## config.mk

```make
export PLATFORM = asap7
export DESIGN_NAME = key_conditioner
export DESIGN_NICKNAME = d
export VERILOG_FILES = /design/src/rtl/key_conditioner.sv
export SDC_FILE = /design/constraint.sdc
export NUM_CORES = 1
export LEC_CHECK = 0
export BUFFER_PORTS_ARGS = -buffer_cell BUFx4_ASAP7_75t_R
export CAP_MARGIN = 0
export CORE_MARGIN = 1.5
export CORE_UTILIZATION = 58
export CORNER = TC
export DETAILED_ROUTE_END_ITERATION = 10
export PLACE_DENSITY = 0.77
export SLEW_MARGIN = 20
export SYNTH_ARGS = -nofsm -noshare
export SYNTH_HDL_FRONTEND = slang
export SYNTH_SLANG_ARGS = --single-unit
```

## constraint.sdc

```tcl
# times in ps, capacitances in fF
create_clock -name CLOCK_50 -period 810 [get_ports CLOCK_50]
set_clock_uncertainty 20 [all_clocks]
set_input_delay 81 -clock CLOCK_50 [delete_from_list [all_inputs] [get_ports CLOCK_50]]
set_output_delay 81 -clock CLOCK_50 [all_outputs]
set_load 1 [all_outputs]
```

## src/rtl/key_conditioner.sv

```systemverilog
// key_conditioner: per-key synchroniser, debouncer, edge pulses and auto-repeat steps
module key_conditioner #(
  parameter int N_KEYS          = 2,
  parameter int DEBOUNCE_CYCLES = 1_000_000,
  parameter int REPEAT_DELAY    = 25_000_000,
  parameter int REPEAT_RATE     = 5_000_000,
  parameter int ACTIVE_LOW      = 1
) (
  input  logic              CLOCK_50,
  input  logic              reset,
  input  logic [N_KEYS-1:0] key_raw,
  output logic [N_KEYS-1:0] key_level,
  output logic [N_KEYS-1:0] key_press,
  output logic [N_KEYS-1:0] key_release,
  output logic [N_KEYS-1:0] key_step
);
  localparam int CW = $clog2(DEBOUNCE_CYCLES + 1);
  localparam int MX = (REPEAT_DELAY > REPEAT_RATE) ? REPEAT_DELAY : REPEAT_RATE;
  localparam int TW = $clog2(MX + 1);
  localparam logic [CW-1:0] DB_LAST = CW'(DEBOUNCE_CYCLES - 1);
  localparam logic [TW-1:0] DL_LAST = TW'(REPEAT_DELAY - 1);
  localparam logic [TW-1:0] RR_LAST = TW'(REPEAT_RATE - 1);
  localparam logic REL_RAW = (ACTIVE_LOW != 0);
  typedef enum logic [1:0] {IDLE, DELAY, REPEAT} state_t;
  for (genvar k = 0; k < N_KEYS; k++) begin : g_key
    logic s1, s2, ps, lvl, prs, rls, stp, acc;
    logic [CW-1:0] cnt;
    logic [TW-1:0] tmr;
    state_t st;
    assign ps  = s2 ^ REL_RAW;
    assign acc = (ps != lvl) && (cnt == DB_LAST);
    // two-flop synchroniser, idles at the released pin level
    always_ff @(posedge CLOCK_50) begin
      if (reset) begin
        s1 <= REL_RAW;
        s2 <= REL_RAW;
      end else begin
        s1 <= key_raw[k];
        s2 <= s1;
      end
    end
    // debounce: accept a new level once it has been stable long enough
    always_ff @(posedge CLOCK_50) begin
      if (reset) begin
        lvl <= 1'b0;
        cnt <= '0;
        prs <= 1'b0;
        rls <= 1'b0;
      end else begin
        prs <= acc && ps;
        rls <= acc && !ps;
        if (ps == lvl) cnt <= '0;
        else if (acc) begin
          lvl <= ps;
          cnt <= '0;
        end else cnt <= cnt + CW'(1);
      end
    end
    // repeat FSM: step on press, after the initial delay, then at the repeat rate
    always_ff @(posedge CLOCK_50) begin
      if (reset) begin
        st  <= IDLE;
        tmr <= '0;
        stp <= 1'b0;
      end else begin
        stp <= 1'b0;
        case (st)
          IDLE: if (acc && ps) begin
            stp <= 1'b1;
            tmr <= '0;
            st  <= DELAY;
          end
          DELAY: if (acc && !ps) begin
            tmr <= '0;
            st  <= IDLE;
          end else if (tmr == DL_LAST) begin
            stp <= 1'b1;
            tmr <= '0;
            st  <= REPEAT;
          end else tmr <= tmr + TW'(1);
          REPEAT: if (acc && !ps) begin
            tmr <= '0;
            st  <= IDLE;
          end else if (tmr == RR_LAST) begin
            stp <= 1'b1;
            tmr <= '0;
          end else tmr <= tmr + TW'(1);
          default: begin
            tmr <= '0;
            st  <= IDLE;
          end
        endcase
      end
    end
    assign key_level[k]   = lvl;
    assign key_press[k]   = prs;
    assign key_release[k] = rls;
    assign key_step[k]    = stp;
  end
endmodule

```

Word-level counts from Yosys, hierarchy flattened:

Cells that the tools add are included.
W data, S select, Z words.

* register bits after elaboration: 106
* bits of input ports: 4

* bitwise logic cells: 4
* reductions and logical operators: 14
* eq/ne operators: 20
* multiplexer cells: 34
* add/sub/neg operators: 4

Operators by type and width (count)
* $mux W25: 10
* $pmux W25 S3: 2
* $add A25 B1 Y25 const B: 2
* $eq A25 B23 Y1 const B: 2
* $eq A25 B25 Y1 const B: 2
* $add A20 B1 Y20 const B: 2
* $eq A20 B20 Y1 const B: 2
* $mux W2: 8
* $pmux W2 S3: 2
* $mux W1: 10
* $ne A2 B2 Y1 const B: 4
* $logic_and A1 B1 Y1: 6
* $ne A3 B3 Y1 const B: 2
* $pmux W1 S3: 2
* $reduce_and A3 Y1: 2
* $reduce_or A3 Y1: 2
* $eq A2 B1 Y1 const B: 2
* $eq A2 B2 Y1 const B: 2
* $logic_not A2 Y1: 2
* $not A1 Y1: 4
* $reduce_and A2 Y1: 2
* $eq A1 B1 Y1: 2
* $ne A1 B1 Y1: 2

Longest topological paths before layout:

Gate-level depths: netlist (run 1).

* depth in word-level cells: 6
* mapped depth: 9
* gate-level depth less buffers: 7

Worst setup path before layout (run 1):

Ideal clock, no wire load.

* path kind: flip-flop to flip-flop
* from: register g_key[0].cnt[0]
* to: register g_key[0].cnt[19]
* data required time: 775.0 ps
* period minus slack after synthesis: 404.6 ps
* slack: 405.4 ps
* data arrival time: 369.7 ps
* setup time: 15.0 ps
* stages on the path, launching flop included: 9
* cell sequence: DFFHQNx1 -> OR5x1 -> BUFx3 -> OR5x1 -> OR4x1 -> OR3x1 -> OR3x1 -> XNOR2x1 -> AND2x4

* cells in the longest elaborated chain, start to end: 3
* elaborated cells on any way between the ends: 4

Ends and longest elaborated chain
* start, declared: RTL line 27 `logic [CW-1:0] cnt;`
* start signal, assigned: RTL line 56 `end else cnt <= cnt + CW'(1);`
* branches (longest 3 deep; another with $add A20 B1 Y20)

Several ways; the timed one is not identified.
A chain may end at the register's enable or synchronous reset.

Final worst setup path (run 1):

* from: register g_key[1].cnt[0]
* to: register g_key[1].tmr[10]

* cells in the longest elaborated chain, start to end: 5
* elaborated cells on any way between the ends: 8

Ends and longest elaborated chain
* start, declared: RTL line 27
* start signal, assigned: RTL line 56
* $eq A20 B20 Y1 (*): RTL line 31 `assign acc = (ps != lvl) && (cnt == DB_LAST);`
* $logic_and A1 B1 Y1 (*): RTL line 31
* $logic_and A1 B1 Y1: RTL line 73, 81
* $mux W25, on equally long branches: RTL line 81, 73
* $pmux W25 S3: RTL line 67 `case (st)`
* end signal, assigned: RTL line 80 `end else tmr <= tmr + TW'(1);`
* end signal, assigned: RTL line 87 `end else tmr <= tmr + TW'(1);`
* end, declared: RTL line 28 `logic [TW-1:0] tmr;`

Mark *: on every way between the ends. The rest lies on a longest branch, timed or not.

==> run_results.csv, run 1 <==
group,metric,value,unit
status,status,"completed",
yosys,synth_area,71.5,µm²
clocking,clkTransAtPathRegs,27,ps
timing,slew_headroom,48.4,%
yosys,async_flop_share,0,%
clocking,cts_setup_buffers,0,
floorplanning,start_util,59.8,%
min_path,hp-class,"primary input to register",
floorplanning,die_area,199,µm²
layout,area.growth.synth_to_final,4.97,%
drt,routed_via_density,6.93,
placement,place_congestion,0.488,
drt,post_drt_wl_per_cell,1.60,µm
yosys,synth_ff_type,"DFFHQNx1",
timing,rsz0062_at_grt,"no",
drt,antenna_left,0,
timing,hold_viol,0,
critical_path,endpoint,"g_key[1].tmr[10]",
layout,nNetsFinal,546,
floorplanning,die_w,14.1,µm
clocking,cts_buffer_depth,2,
placement,port_buffers,11,
critical_path,path_class,"register to register",
timing,worst_pin_slew,165,ps
critical_path,worstPathArrival,481,ps
yosys,ys_types,27,
grt,grt_overflow_total,0,
clocking,numCtsBuffers,9,
clocking,cts.root.buffer_cell,"BUFx4",
yosys,syn_avg_cell_area,0.132,µm²
clocking,ctsResizeCount,0,
placement,place_inst,611,
yosys,netlist_instances,541,
drt,post-route-drc-count,0,
drt,drtPass1Iterations,4,
clocking,cts_tree,"built",
floorplanning,core-area,120,µm²
pwr,total_leakage_power,69.4,nW
critical_path,cp-start-kind,"register",
placement,dpl.hpwl,747,µm
drt,wl_m2,414,µm
run,maxCapViolations,0,
critical_path,rrSetupSlack,372,ps
pwr,max-vdd-ir-drop,2.31,mV
critical_path,reg2reg_depth,6,
timing,report.final.slew_viol_count,0,
drt,wl_m3,511,µm
clocking,clock-sinks,106,
timing,finalSetupTns,0,ps
critical_path,r2r-end,"g_key[1].tmr[10]",
critical_path,cp_max_fo,25,
grt,grt_max_degree,26,
yosys,synth-warning-count,1,
pwr,p_per_area,3190,nW/µm²
grt,grt_pass1_vias,4164,
grt,grt_first_pass_wirelength,1.78,mm
critical_path,reg2reg_from,"g_key[1].cnt[0]",
timing,fmax,2.28,GHz
drt,drtIter0Drc,87,
clocking,htree_levels,3,
critical_path,crit_required,853,ps
clocking,ctsHoldBuffers,0,
timing,min_period_over_period,54.1,%
critical_path,cp-end-kind,"register",
drt,dr_wl_m4,63,µm
floorplanning,die_y,14.1,µm
min_path,whs_path_depth,2,
floorplanning,ios,12,
yosys,synth_seq_area_share,43.2,%
drt,dr_total_vias,4344,
timing,setup_viol_count_final,0,
floorplanning,row_count,40,
layout,antenna_cells,0,
yosys,syn_nets,545,
yosys,ys_ff_latch,106,
layout,fin_cells,627,
critical_path,crit_start,"g_key[1].cnt[0]",
drt,wl,1.01,mm
grt,grt_use_total,6.57,%
clocking,insertion_delay,67,ps
layout,layout-drive-gt1-share,24.5,%
timing,final.min_clock_period,438,ps
## final cells by class
type                       count  area, µm²
inverter                      51       2.23
fill                         629       44.5
tap                           80       2.33
multi-input combinational    363       36.8
clock buffer                  15       1.57
clock inverter                 1     0.0729
sequential                   106       30.9
timing repair buffer          11       1.12
## worst min path at each step
stage | endpoint | slack [ps] | start
after CTS | g_key[1].rls | 17 | reset
after detailed placement | g_key[0].s2 | 32 | g_key[0].s1
after global placement | g_key[0].s2 | 31 | g_key[0].s1
after global routing | g_key[1].rls | 15 | reset
after floorplan | g_key[0].s2 | 26 | g_key[0].s1
final | g_key[1].rls | 18 | reset
## worst max-delay path, cell delays in order (launching register included)
cell and delay [ps]:
DFFHQNx1 70, OR5x1 61, OR2x2 37, NOR2x1 33
AO21x1 64, OAI22x1 74, OA211x2 72
## state kept, by name, indices dropped and copies added (netlist names)
register   count
g_key.stp      2
g_key.prs      2
g_key.cnt     40
g_key.st       4
g_key.rls      2
g_key.lvl      2
g_key.s2       2
g_key.tmr     50
g_key.s1       2
## cell usage in the layout, fill, tap and decap left out
cell,count
AO21x1,13
INVx1,51
BUFx10,1
XOR2x2,11
BUFx4f,2
NOR2x1,17
OR3x1,34
AND5x1,5
AND3x1,73
NOR3x1,4
INVx3,1
OA21x2,9
NAND3x1,2
XNOR2x2,22
OR4x1,9
BUFx4,20
AND2x2,38
OR2x2,18
NAND2x1,47
AO31x2,1
XNOR2x1,1
BUFx2,3
DFFHQNx1,106
OAI22x1,2
AOI21x1,5
OR5x1,10
AND2x4,1
OA211x2,7
AND4x1,15
OAI21x1,19
## report_power, final
group | internal [mW] | switching (mW)
Sequential | 0.154 | 0.000396
Combinational | 0.00127 | 0.00235
Clock | 0.0338 | 0.0472
## per-layer routing
layer / global-route usage [%] / up-vias / share of wire [%]
M7: 0 / - / 0
M5: 1.50 / 0 / 1.5
M3: 13.3 / 149 / 51
M2: 14.8 / 2354 / 41
M1: - / 1827 / -
M4: 2.35 / 14 / 6.3
M6: 0 / 0 / 0
## cells in the mapped netlist (all sizes together), types with 7 or more instances
cell | instances | area, µm²
DFFHQN | 106 | 30.9
AND3 | 73 | 6.39
INV | 51 | 2.23
NAND2 | 47 | 4.11
AND2 | 39 | 3.47
OR3 | 34 | 2.97
XNOR2 | 23 | 3.70
BUF | 21 | 1.55
OAI21 | 19 | 2.22
OR2 | 18 | 1.57
NOR2 | 17 | 1.49
AND4 | 15 | 1.53
AO21 | 13 | 1.14
XOR2 | 11 | 1.76
OR5 | 10 | 1.17
OA21 | 9 | 0.919
OR4 | 9 | 0.919
OA211 | 7 | 0.816
## cell families after synthesis
family                 after synthesis  share of synthesized area (%)
AO/OA/AOI/OAI                       56                           8.66
XOR/XNOR                            34                           7.65
buffers and inverters               72                           5.28
flip-flops                         106                           43.2
AND/OR/NAND/NOR                    273                           35.2
## per-stage QoR
step	utilization, %	cell area [µm²]	hold WS, ps	worst slack (ps)	power (mW)
floorplan	-	71.5	25.7	405	0.164
global placement	61.4	73.4	31.3	383	0.165
detailed placement	61.4	73.4	31.6	371	0.165
CTS	62.8	75.1	17.2	370	0.240
global route	62.8	75.1	14.7	348	0.245
finish	62.8	75.1	17.6	372	0.239
Note: power is estimated with default switching activity, not from simulation.
==> inputs of run 2 (changes only) <==
--- a/config.mk
+++ b/config.mk
@@ -8,10 +8,10 @@
 export BUFFER_PORTS_ARGS = -buffer_cell BUFx4_ASAP7_75t_R
 export CAP_MARGIN = 0
 export CORE_MARGIN = 1.5
-export CORE_UTILIZATION = 58
+export CORE_UTILIZATION = 56
 export CORNER = TC
 export DETAILED_ROUTE_END_ITERATION = 10
-export PLACE_DENSITY = 0.77
+export PLACE_DENSITY = 0.78
 export SLEW_MARGIN = 20
 export SYNTH_ARGS = -nofsm -noshare
 export SYNTH_HDL_FRONTEND = slang
==> constraint.sdc (replaced) <==
# times in ps, capacitances in fF
create_clock -name CLOCK_50 -period 350 [get_ports CLOCK_50]
set_clock_uncertainty 20 [all_clocks]
set_input_delay 35 -clock CLOCK_50 [delete_from_list [all_inputs] [get_ports CLOCK_50]]
set_output_delay 35 -clock CLOCK_50 [all_outputs]
set_load 1 [all_outputs]
==> run 2 against run 1 <==
Compared with the run above:
- wire length grew 14%
- register-to-register slack lost 370 ps
- sequential share of layout area shrank 3.8 points
- design area grew 10%
- utilization grew 3.4 points
- critical path depth grew 1
- total power grew to 2.5 times the previous value
- final cell count grew 13%
- count of clock-buffer cells in the layout shrank 2
- clock power grew to 2.8 times the previous value
- global-route usage grew 0.20 points
- sequential cell count is the same
- largest power group unchanged
==> run_results.csv, run 2 (same netlist as run 1, synthesis figures left out) <==
group,metric,value,unit
status,status,"completed",
clocking,numCtsBuffers,9,
clocking,clkTransAtPathRegs,34,ps
critical_path,crit_path_top_delay_cell,"OR5x1",
grt,grt_util_m3,14.2,%
grt,grt_use_total,6.77,%
timing,setup_viol_count_final,0,
clocking,cts.root.buffer_cell,"BUFx4",
grt,grt-busiest-layer,"M2",
placement,port_buffers,11,
placement,place_congestion,0.490,
layout,area.growth.synth_to_final,15.7,%
timing,hold_viol,0,
critical_path,cp-end-kind,"register",
floorplanning,ios,12,
timing,final.min_clock_period,347,ps
pwr,power.switching,0.129,mW
timing,min_period_over_period,99.2,%
timing,slew_headroom,72.1,%
layout,fin_util,66.2,%
floorplanning,die_w,14.3,µm
grt,grt_pass1_vias,4420,
floorplanning,row_count,41,
critical_path,worstPathArrival,394,ps
layout,nFillCells,618,
layout,antenna_cells,0,
critical_path,slowest_delay,60,ps
clocking,cts_tree,"built",
layout,layout_common_cells,"DFFHQNx1, AND3x1, BUFx3",
floorplanning,start_util,57.2,%
critical_path,cp_common_cell,"OR5x1",
drt,drtIter0Drc,97,
drt,wl_m2,463,µm
pwr,p_per_area,7250,nW/µm²
critical_path,path_class,"register to register",
grt,grt_first_pass_wirelength,1.90,mm
grt,grt_max_degree,26,
pwr,comb_power_share,2.2,%
pwr,p_seq_share,59.5,%
timing,rsz0062_at_grt,"yes",
layout,regMostFlops,"g_key.tmr",
pwr,p_int,0.471,mW
pwr,switching_share,21.4,%
grt,grt_overflow_total,0,
drt,wl_m3,593,µm
critical_path,crit_chain,"OR5x1 -> OR2x2 -> OR5x1 -> NAND2x1 -> OAI22x1 -> BUFx3 -> AND2x2",
clocking,insertion_delay,70,ps
drt,wl,1.14,mm
placement,dpl.hpwl,815,µm
clocking,cts_buffer_depth,2,
timing,report.final.slew_viol_count,0,
drt,dr_wl_m4,65,µm
drt,drtPass1Iterations,2,
run,maxCapViolations,0,
floorplanning,core-area,125,µm²
pwr,max-vdd-ir-drop,6.22,mV
min_path,hp-class,"primary input to register",
layout,top_regs,"g_key.tmr: 50 flops, g_key.cnt: 40 flops, g_key.st: 4 flops",
critical_path,cp_max_fo,8,
drt,antenna_left,0,
drt,post_drt_wl_per_cell,1.62,µm
layout,layout-drive-gt1-share,34.8,%
pwr,pwr-share-clk,38.4,%
layout,nNetsFinal,623,
clocking,htree_levels,3,
drt,dr_total_vias,4734,
timing,worst_pin_slew,89.3,ps
grt,m2_usage,14.6,%
floorplanning,die_y,14.3,µm
clocking,clock-sinks,106,
grt,use_m4,2.34,%
layout,largest_reg_flops,50,
critical_path,crit_required,397,ps
floorplanning,die_area,204,µm²
pwr,total_leakage_power,84.8,nW
drt,post-route-drc-count,0,
drt,routed_via_density,6.71,
timing,holdWs,5.21,ps
layout,layout_commonest_cell,"DFFHQNx1",
critical_path,cp-start-kind,"register",
timing,fmax,2.88,GHz
run 2: cell count changes in the layout (fill, tap and decap cells not counted), moves of 3 or more:
cell and change:
BUFx3 +70, NAND2x2 +3, NAND2x1 -3, BUFx2 +3
run 2: cell type report:
type	instances	area, µm²	area share, %
multi-input combinational	364	37.3	45.1
sequential	106	30.9	37.4
timing repair buffer	87	7.68	9.29
tap	82	2.39	2.89
inverter	51	2.23	2.70
clock buffer	13	1.88	2.27
clock inverter	3	0.292	0.353
run 2: stage by stage:
step,area (µm²),worst slack (ps),power (mW),setup TNS [ps],std cells
6_report,82.7,2.83,0.600,0,706
5_1_grt,82.7,-1.83,0.612,-2.76,706
4_1_cts,81.5,2.14,0.602,0,695
3_5_place_dp,78.4,1.60,0.383,0,668
3_3_place_gp,78.4,5.80,0.383,0,668
2_1_floorplan,72.0,-51.7,0.381,-277,541
run 2: critical path, delay by kind of cell, from the launching register on:
family | cells | cell delay (ps)
DFF | 1 | 59
AOI/OAI and AO/OA | 1 | 34
buffers and inverters | 1 | 35
and+or+nand+nor | 5 | 193
run 2: repair_timing:
action                                 4_1_cts  5_1_grt
pin swaps                                    2       17
resized for setup                            0        3
hold buffers                                 6        0
endpoints found under the hold margin        5        0
setup buffers                                5       10
setup endpoints to repair                    7       46
gates cloned                                 0        1
run 2: layer usage:
layer  part of all wire [%]  vias up
M5                      1.7        0
M7                        0        -
M4                      5.7       19
M6                        0        0
M1                        -     1983
M2                       41     2560
M3                       52      172
run 2: power groups by stage:
stage / sequential [mW] / combinational, mW / clock, mW
detailed placement: 0.373 / 0.0106 / 0
global placement: 0.373 / 0.0105 / 0
floorplan: 0.373 / 0.00791 / 0
global route: 0.357 / 0.0136 / 0.242
finish: 0.357 / 0.0129 / 0.230
CTS: 0.357 / 0.0123 / 0.233
run 2: worst paths after layout:
check | start | to | slack, ps | depth (start not counted)
hold / removal | reset | g_key[1].rls | 5 | 4
setup / recovery | g_key[1].cnt[0] | g_key[1].tmr[23] | 3 | 7
setup reg to reg | g_key[1].cnt[0] | g_key[1].tmr[23] | 3 | 7
hold reg to reg | g_key[1].s1 | g_key[1].s2 | 23 | 1
